===== src/rtl/mano_pkg.sv =====
// Shared definitions for the basic-computer memory master: widths, opcodes, FSM states.
package mano_pkg;

  localparam int unsigned MANO_DW = 8;
  localparam int unsigned MANO_AW = 4;

  localparam logic [2:0] OP_AND  = 3'b000;
  localparam logic [2:0] OP_ADD  = 3'b001;
  localparam logic [2:0] OP_LDA  = 3'b010;
  localparam logic [2:0] OP_STA  = 3'b011;
  localparam logic [2:0] OP_BUN  = 3'b100;
  localparam logic [2:0] OP_RREF = 3'b111;

  typedef enum logic [2:0] {
    StBoot,
    StFetch,
    StDecode,
    StIndir,
    StOpnd,
    StStore,
    StIssue
  } mm_state_t;

  // Where a memory-reference instruction goes once its effective address is known.
  function automatic mm_state_t mm_dispatch(input logic needs_opnd, input logic is_sta);
    if (needs_opnd) begin
      return StOpnd;
    end else if (is_sta) begin
      return StStore;
    end
    return StIssue;
  endfunction

endpackage


===== src/rtl/mano_ir_decode.sv =====
// Combinational classification of the instruction register.
module mano_ir_decode
  import mano_pkg::*;
(
  input  logic [MANO_DW-1:0] ir_i,
  output logic               is_rref_o,
  output logic               is_io_o,
  output logic               is_indirect_o,
  output logic               needs_opnd_o,
  output logic               is_sta_o,
  output logic               is_bun_o
);

  logic       ind;
  logic [2:0] op;

  assign ind = ir_i[7];
  assign op  = ir_i[6:4];

  assign is_rref_o     = (op == OP_RREF) && !ind;
  assign is_io_o       = (op == OP_RREF) && ind;
  // Opcode 111 uses the I bit as a class selector, not as an indirection flag.
  assign is_indirect_o = ind && (op != OP_RREF);
  assign needs_opnd_o  = (op == OP_AND) || (op == OP_ADD) || (op == OP_LDA);
  assign is_sta_o      = (op == OP_STA);
  assign is_bun_o      = (op == OP_BUN);

endmodule


===== src/rtl/mano_mem_master.sv =====
// CPU-side memory initiator: fetch, decode, indirect resolve, operand/store access, issue.
module mano_mem_master
  import mano_pkg::*;
(
  input  logic               CLK,
  input  logic               RST_N,
  output logic               read,
  output logic               write,
  output logic [MANO_AW-1:0] AR,
  output logic [MANO_DW-1:0] WDATA,
  input  logic [MANO_DW-1:0] RDATA,
  input  logic [MANO_DW-1:0] AC_IN,
  output logic               ISSUE_VALID,
  input  logic               ISSUE_READY,
  output logic               ISSUE_I,
  output logic [2:0]         ISSUE_OP,
  output logic [MANO_AW-1:0] ISSUE_ADDR,
  output logic [MANO_DW-1:0] ISSUE_OPND,
  output logic [MANO_AW-1:0] PC
);

  mm_state_t          state_q, state_d;
  logic [MANO_AW-1:0] pc_q, pc_d;
  logic [MANO_DW-1:0] ir_q, ir_d;
  logic [MANO_AW-1:0] ea_q, ea_d;
  logic [MANO_DW-1:0] opnd_q, opnd_d;

  logic is_rref, is_io, is_indirect, needs_opnd, is_sta, is_bun;

  mano_ir_decode u_decode (
    .ir_i          (ir_q),
    .is_rref_o     (is_rref),
    .is_io_o       (is_io),
    .is_indirect_o (is_indirect),
    .needs_opnd_o  (needs_opnd),
    .is_sta_o      (is_sta),
    .is_bun_o      (is_bun)
  );

  always_ff @(posedge CLK or negedge RST_N) begin
    if (!RST_N) begin
      state_q <= StBoot;
      pc_q    <= '0;
      ir_q    <= '0;
      ea_q    <= '0;
      opnd_q  <= '0;
    end else begin
      state_q <= state_d;
      pc_q    <= pc_d;
      ir_q    <= ir_d;
      ea_q    <= ea_d;
      opnd_q  <= opnd_d;
    end
  end

  always_comb begin
    state_d = state_q;
    pc_d    = pc_q;
    ir_d    = ir_q;
    ea_d    = ea_q;
    opnd_d  = opnd_q;
    unique case (state_q)
      StBoot: state_d = StFetch;
      StFetch: begin
        ir_d    = RDATA;
        pc_d    = pc_q + 4'd1;
        // Non-operand instructions must issue a zero operand.
        opnd_d  = '0;
        state_d = StDecode;
      end
      StDecode: begin
        if (is_rref || is_io) begin
          ea_d    = ir_q[3:0];
          state_d = StIssue;
        end else if (is_indirect) begin
          state_d = StIndir;
        end else begin
          ea_d    = ir_q[3:0];
          state_d = mm_dispatch(needs_opnd, is_sta);
          if (is_bun) begin
            pc_d = ir_q[3:0];
          end
        end
      end
      StIndir: begin
        ea_d    = RDATA[3:0];
        state_d = mm_dispatch(needs_opnd, is_sta);
        if (is_bun) begin
          pc_d = RDATA[3:0];
        end
      end
      StOpnd: begin
        opnd_d  = RDATA;
        state_d = StIssue;
      end
      StStore: state_d = StIssue;
      StIssue: begin
        if (ISSUE_READY) begin
          state_d = StFetch;
        end
      end
      default: state_d = StBoot;
    endcase
  end

  // Moore outputs: strobes and valid come only from the state register.
  always_comb begin
    read        = 1'b0;
    write       = 1'b0;
    AR          = pc_q;
    WDATA       = '0;
    ISSUE_VALID = 1'b0;
    ISSUE_I     = 1'b0;
    ISSUE_OP    = '0;
    ISSUE_ADDR  = '0;
    ISSUE_OPND  = '0;
    unique case (state_q)
      StFetch: read = 1'b1;
      StIndir: begin
        read = 1'b1;
        AR   = ir_q[3:0];
      end
      StOpnd: begin
        read = 1'b1;
        AR   = ea_q;
      end
      StStore: begin
        write = 1'b1;
        AR    = ea_q;
        WDATA = AC_IN;
      end
      StIssue: begin
        ISSUE_VALID = 1'b1;
        ISSUE_I     = ir_q[7];
        ISSUE_OP    = ir_q[6:4];
        ISSUE_ADDR  = ea_q;
        ISSUE_OPND  = opnd_q;
      end
      default: ;
    endcase
  end

  assign PC = pc_q;

endmodule


===== config.mk =====
export PLATFORM = ihp-sg13g2
export DESIGN_NAME = mano_mem_master
export DESIGN_NICKNAME = d
export VERILOG_FILES = /design/src/rtl/mano_pkg.sv /design/src/rtl/mano_ir_decode.sv /design/src/rtl/mano_mem_master.sv
export SDC_FILE = /design/constraint.sdc
export NUM_CORES = 1
export LEC_CHECK = 0
export ABC_AREA = 1
export BUFFER_PORTS_ARGS = -buffer_cell sg13g2_buf_2
export CORE_ASPECT_RATIO = 1.2
export CORE_MARGIN = 20
export CORE_UTILIZATION = 56
export DETAILED_ROUTE_END_ITERATION = 12
export PLACE_DENSITY_LB_ADDON = 0.25
export SETUP_SLACK_MARGIN = 0.05
export SYNTH_ARGS = -nofsm -noshare
export SYNTH_HDL_FRONTEND = slang
export SYNTH_SLANG_ARGS = --single-unit

===== constraint.sdc =====
create_clock -name CLK -period 2.6 [get_ports CLK]
set_input_delay 0 -clock CLK [delete_from_list [all_inputs] [get_ports CLK]]
set_output_delay 0 -clock CLK [all_outputs]
set_load 0.05 [all_outputs]

==> key figures, run 1 <==
Cells and area
  – Share of post-route cells with drive strength above 1: 27.80%
  – Multi-input gate area in the final layout: 0.001207 sq mm
  – Highest-count cells in the layout ignoring fill and taps: buf_2, nand2_1, dfrbpq_1
  – Number of non-filler instances in the completed layout: 277
  – Leading cell type in the layout, fill and taps excluded: buf_2
  – Final layout net count: 297
  – Ant. Diodes: 0
  – Synthesis-to-finish area growth: 24.50%
  – Sequential cell area: 0.001323 sq mm
  – Fillers: 227

Place
  – Placed wire-length estimate: 4711 microns
  – Number of instances in the placed design: 265
  – Routability cong.: 0.5673
  – Number of buffers added on ports: 53

Drt
  – Post-detailed-route DRC marker count: 0
  – Vias per std cell: 5.412
  – Final ANT Viol Nets: 0
  – Length of the first detailed-routing pass in iterations: 4
  – Per-cell routed wire length: 20.97 microns
  – Number of DRC violations after detailed-routing iteration 0: 78
  – Vias: 1499
  – Aggregate routed wire length: 5809 microns

Clock tree
  – CTS buffer count: 5
  – Root buffer cell: buf_4
  – Clock transition at the register clock pins on the worst setup and hold paths after CTS: 0.05 ns
  – Post-CTS Resized: 0
  – Clock latency of the later-clocked register in the worst-skew pair: 0.19 ns
  – Clock tree from TritonCTS: built
  – Maximum root-to-sink buffer count: 2
  – Setup repair bufs after CTS: 0
  – Sink count of the clock tree: 27
  – # hold bufs at CTS: 6
  – Level count of the clock H-tree: 2

Global routing
  – First-pass GRT wire length: 9086 microns
  – Total overflow reported by the global router: 0
  – Metal2 capacity usage during global routing: 17.13%
  – Via count of the first global-routing pass: 1436
  – Number of antenna violations at the first check in global routing: 0
  – Metal4 track utilization from global routing: 0.1181%
  – Routing usage on Metal3: 10.35%
  – GRT busiest layer: Metal2
  – Largest net degree at the start of global routing: 9
  – Global router's overall resource usage: 6.693%

Critical path
  – R2R Setup Slk: 1.51 ns
  – Crit path kind: reg -> out
  – Crit Reg-Reg Startpoint: state_q[0]
  – Worst flop-to-flop path endpoint: opnd_q[1]
  – Arrival time of the worst setup path: 1.37 ns
  – Number of cells traversed by the worst register-to-register path: 7
  – Worst setup EP type: output pin
  – Data required time at the worst endpoint: 2.60 ns
  – Nature of the critical path startpoint: register
  – Max Fanout on Critical Path: 8

Die
  – Starting Density: 60.74%
  – Core outline area: 0.004585 sq mm
  – Die area: 0.01224 sq mm
  – Number of top-level pins: 54
  – Vertical die dimension: 117.3 microns
  – Die X-Extent: 104.4 microns
  – Tap cells: 0
  – Core Rows: 19

Synth
  – Yosys top cell area share: 47.49%
  – Register area share after synthesis: 47.49%
  – Flops & latches, synth: 27
  – Number of distinct library cells after synthesis: 20
  – Cell area after synthesis: 0.002785 sq mm
  – Library cell with the largest summed area after synthesis: dfrbpq_1
  – Net Count, Synth: 225
  – Biggest area contributors in the synthesized netlist: dfrbpq_1, nand2_1, o21ai_1
  – Count of mapped cells out of synthesis: 206
  – Synthesized area per cell: 13.52 sq um
  – Synth Warn #: 1

Power
  – Static Leak: 89.94 nW
  – Cell internal pwr: 0.001214 W
  – Reg power frac: 44.9%
  – Combinational fraction of design power: 47.6%
  – Power per unit of standard cell area: 599.8 mW/mm^2
  – Proportion of power drawn by the clock network: 7.5%
  – Net switching power: 0.0008658 W
  – VDD IR max: 6108 uV
  – Switching portion of total power: 41.63%

STA
  – Worst relative slew slack: 91.00%
  – Worst Skew: 0.002072 ns
  – Pins over their fanout limit: 0
  – FMAX: 0.7292 GHz
  – Slew at the pin closest to its max-slew limit: 0.2257 ns
  – Count of pins over their slew limit: 0
  – Post-route fraction of the period consumed by the critical path: 52.75%
  – Final setup viols: 0
  – Sum of negative setup slack: 0 ns
  – Setup repair after global routing missed its margin: false
  – Minimum clock period: 1.371 ns
  – Hold Vio Cnt, Final: 0

Min path
  – Worst Hold Path EP: ir_q[0]
  – HP Class: in -> reg
  – Worst hold path startpoint: RDATA[0]
  – Count of cells along the worst hold path: 3

Flow run
  – Max-cap check violation count: 0

Status
  – Outcome: completed
-- Yosys cell counts --
library cell and number:
inv_2 7, nand2_2 4, o21ai_1 23, nor2_1 23, inv_8 1, buf_8 1, a22oi_1 4, nand3_1 10
nand4_1 2, nand2_1 41, nor2b_1 20, dfrbpq_1 27, nor3_1 1, a21oi_1 8, buf_1 1, inv_1 25
nor3_2 1, nor2_2 5, buf_2 1, inv_4 1
-- kinds of logic (layout without fill, tap and decap cells) --
logic type | count (synthesis) | after routing | share of synthesized area [%]
buffers and inverters | 37 | 108 | 9.186
AO/OA/AOI/OAI | 35 | 35 | 11.66
flip-flops | 27 | 27 | 47.49
AND/OR/NAND/NOR | 107 | 107 | 31.66
-- through the flow --
step                hold slack [ns]  area (sq um)  total power (W)  utilization (%)  setup WS [ns]
CTS                       0.0008084          3467         0.002086            75.62          1.238
floorplan                   0.09701          2785         0.001659                -          1.490
finish                     0.005585          3467         0.002080            75.62          1.229
global route               0.008568          3467         0.002202            75.62          1.077
detailed placement           0.1759          3291         0.001924            71.78          1.468
global placement             0.1755          3291         0.001909            71.78          1.477
-- metal layers --
layer   vias to the layer above  routed length (microns)
Metal5                        -                        0
Metal1                      809                        -
Metal4                        0                      125
Metal2                      668                     2977
Metal3                       22                     2707
-- how the worst max path moves through the flow --
stage,startpoint,end,depth (start not counted)
2_1_floorplan,state_q[2],WDATA[0],6
3_3_place_gp,state_q[1],ISSUE_I,5
3_5_place_dp,state_q[1],ISSUE_I,5
4_1_cts,state_q[1],ISSUE_I,5
5_1_grt,state_q[1],ISSUE_I,5
6_report,state_q[1],ISSUE_OPND[7],5
-- critical path: stages, from the launching register on --
cell and delay, ns:
dfrbpq_1 0.29, nand3_1 0.26, buf_1 0.19, buf_1 0.17
nor2b_1 0.10, buf_2 0.17
-- sequential cells by signal, indices dropped and copies added (netlist names) --
name / count
PC: 4
ea_q: 4
ir_q: 8
opnd_q: 8
state_q: 3
-- power by group through the flow --
| stage | logic [W] | registers (W) | clock network (W) |
|---|---|---|---|
| after floorplan | 0.000697 | 0.000962 | 0 |
| after global placement | 0.000970 | 0.000940 | 0 |
| after detailed placement | 0.000982 | 0.000941 | 0 |
| after CTS | 0.000992 | 0.000936 | 0.000158 |
| after global routing | 0.00108 | 0.000954 | 0.000172 |
| final | 0.000989 | 0.000934 | 0.000156 |
-- cell type report --
| type | count | share of cell area, % |
|---|---|---|
| flip-flops and latches | 27 | 38.15 |
| multi-input cells | 142 | 34.80 |
| repair buffers | 68 | 18.58 |
| inverters | 34 | 6.227 |
| clock buffers | 5 | 2.093 |
| clock inverters | 1 | 0.1570 |
(Power assumes the default switching activity.)
==> run 2: changes to the inputs <==
Settings changed: ABC_AREA 1 to 0, CORE_UTILIZATION 56 to 53.
Clock period 2.6 ns to 1.3 ns, I/O delays scaled along.
==> run 2 against run 1 <==
Area after synthesis grew 8.9%. Power grew 130%. Worst hold slack gained 0.0064 ns.
==> key figures, run 2 <==
Status
  – Outcome: completed

Drt
  – Post-detailed-route DRC marker count: 0
  – Uppermost layer routed: Metal4
  – DRT Metal2 WL: 3911 microns
  – Number of DRC violations after detailed-routing iteration 0: 93
  – Metal3 wirelength from detailed routing: 2818 microns
  – Vias per std cell: 6.074
  – Vias: 1652
  – Final ANT Viol Nets: 0
  – Per-cell routed wire length: 25.51 microns
  – Metal4 wire length: 208 microns
  – Length of the first detailed-routing pass in iterations: 4
  – Aggregate routed wire length: 6938 microns

Cells and area
  – Share of post-route cells with drive strength above 1: 26.47%
  – Synthesis-to-finish area growth: 23.27%
  – Fin util: 68.63%
  – Leading cell type in the layout, fill and taps excluded: buf_2
  – Highest-count cells in the layout ignoring fill and taps: buf_2, dfrbpq_1, and2_1
  – Final layout net count: 292
  – Ant. Diodes: 0
  – Largest registers: ir_q x8, opnd_q x8

Synth
  – Yosys top cell area share: 43.61%
  – Top cell types by occurrence after synthesis: dfrbpq_1, and2_1, o21ai_1
  – Synth Warn #: 1
  – Count of mapped cells out of synthesis: 192
  – Number of distinct library cells after synthesis: 26
  – Cell area after synthesis: 0.003034 sq mm
  – Library cell with the largest summed area after synthesis: dfrbpq_1
  – Most numerous cell in the Yosys netlist: dfrbpq_1
  – Synthesized area per cell: 15.80 sq um
  – Net Count, Synth: 211
  – Flops & latches, synth: 27
  – Biggest area contributors in the synthesized netlist: dfrbpq_1, mux2_1, and2_1
  – Register area share after synthesis: 43.61%
  – Predominant post-synthesis flop cell: dfrbpq_1

Critical path
  – R2R Setup Slk: 0.21 ns
  – Slowest stage delay, CP: 0.24 ns
  – Dominant delay contributor by cell family on the critical path: buffers and inverters
  – Cell with the largest stage delay on the worst path: dfrbpq_1
  – Data required time at the worst endpoint: 1.30 ns
  – Arrival time of the worst setup path: 1.16 ns
  – Buffers & Inverters on Critical Path: 3
  – Max Fanout on Critical Path: 7
  – Nature of the critical path startpoint: register
  – Worst setup EP type: output pin
  – Sequence of cells on the critical path: inv_1 -> nor3_2 -> buf_2 -> and2_1 -> buf_2
  – Critical Path Most Common Cell: buf_2
  – Crit path kind: reg -> out

Global routing
  – Global router's overall resource usage: 7.351%
  – Largest net degree at the start of global routing: 9
  – Via count of the first global-routing pass: 1584
  – Number of antenna violations at the first check in global routing: 0
  – Total overflow reported by the global router: 0
  – First-pass GRT wire length: 10820 microns

STA
  – Slew at the pin closest to its max-slew limit: 0.3171 ns
  – Worst relative slew slack: 87.35%
  – Count of pins over their slew limit: 0
  – Minimum clock period: 1.160 ns
  – Final setup viols: 0
  – Worst Skew: 0.005922 ns
  – Sum of negative setup slack: 0 ns
  – Pins over their fanout limit: 0
  – Worst setup slack after layout: 0.1403 ns
  – Setup repair after global routing missed its margin: true
  – Post-route fraction of the period consumed by the critical path: 89.21%
  – FMAX: 0.8623 GHz
  – Hold Vio Cnt, Final: 0

Clock tree
  – Level count of the clock H-tree: 2
  – Root buffer cell: buf_4
  – Clock tree from TritonCTS: built
  – Clock latency of the later-clocked register in the worst-skew pair: 0.20 ns
  – Maximum root-to-sink buffer count: 2
  – Sink count of the clock tree: 27
  – Clock transition at the register clock pins on the worst setup and hold paths after CTS: 0.05 ns
  – CTS buffer count: 5

Die
  – Starting Density: 55.68%
  – Die area: 0.01340 sq mm
  – Core outline area: 0.005449 sq mm
  – Vertical die dimension: 122.9 microns
  – Number of top-level pins: 54
  – Tap cells: 0
  – Core Rows: 21
  – Die X-Extent: 109.1 microns

Power
  – Reg power frac: 40.9%
  – Proportion of power drawn by the clock network: 6.6%
  – Cell internal pwr: 0.002802 W
  – Power per unit of standard cell area: 1293 mW/mm^2
  – Switching portion of total power: 42.07%
  – Static Leak: 126.9 nW
  – Net switching power: 0.002035 W
  – VDD IR max: 18210 uV
  – Combinational fraction of design power: 52.5%

Place
  – Placed wire-length estimate: 5413 microns
  – Setup slack at placement: 0.2085 ns
  – Routability cong.: 0.5251
  – Number of buffers added on ports: 53

Flow run
  – Max-cap check violation count: 0

Min path
  – HP Class: in -> async
## run 2: changes by cell type after synthesis, moves of 12 or more
cell,delta
mux2_1,+17
inv_1,-19
nand2_1,-21
nor2b_1,-19
and2_1,+25
nor2_1,-18
a22oi_1,+12
## run 2: power groups by stage
stage	clock network [W]	registers [W]	logic [W]
after floorplan	0	0.00200	0.00186
after global placement	0	0.00198	0.00245
after detailed placement	0	0.00199	0.00249
after CTS	0.000324	0.00197	0.00251
after global routing	0.000356	0.00202	0.00276
final	0.000320	0.00198	0.00254
## run 2: path summary, 6_finish.rpt
check                                 to  cells past startpoint  startpoint
max                        ISSUE_OPND[1]                      5  state_q[1]
min                            opnd_q[1]                      1       RST_N
max reg2reg                        PC[0]                      5  state_q[1]
min reg2reg                    opnd_q[6]                      2   opnd_q[6]
max in group asynchronous      opnd_q[7]                      3       RST_N
min in group CLK                 ir_q[3]                      2    RDATA[3]
## run 2: stage by stage
step	std cells	power (W)	cell area (sq um)	hold slack, ns
after floorplan	192	0.003857	3034	0.09701
after global placement	259	0.004431	3553	0.1990
after detailed placement	259	0.004477	3553	0.1980
after CTS	270	0.004807	3703	0.007971
after global routing	272	0.005140	3739	0.003839
final	272	0.004836	3739	0.01195
## run 2: repair_timing
item,4_1_cts,5_1_grt
gates resized for setup,0,5
pin swaps,1,1
endpoints found under the setup margin,11,17
endpoints found under the hold margin,4,1
hold buffers,4,1
setup buffers,1,1
## run 2: final cells by class
class,count,area [sq um]
clock buffer,5,72.58
clock inverter,1,5.443
fill,292,1709
inverter,8,50.80
multi-input combinational,147,1520
sequential,27,1323
timing repair buffer,84,767.5
## run 2: kinds of logic after synthesis
logic type	count (synthesis)	synth area share (%)
AO/OA/AOI/OAI	48	15.65
AND/OR/NAND/NOR	82	24.29
multiplexers	17	10.17
buffers and inverters	18	6.281
flip-flops	27	43.61
## run 2: metal layers
layer,vias up,GRT usage (%)
Metal4,0,0.1773
Metal1,853,-
Metal3,40,10.02
Metal5,-,0
Metal2,759,20.60
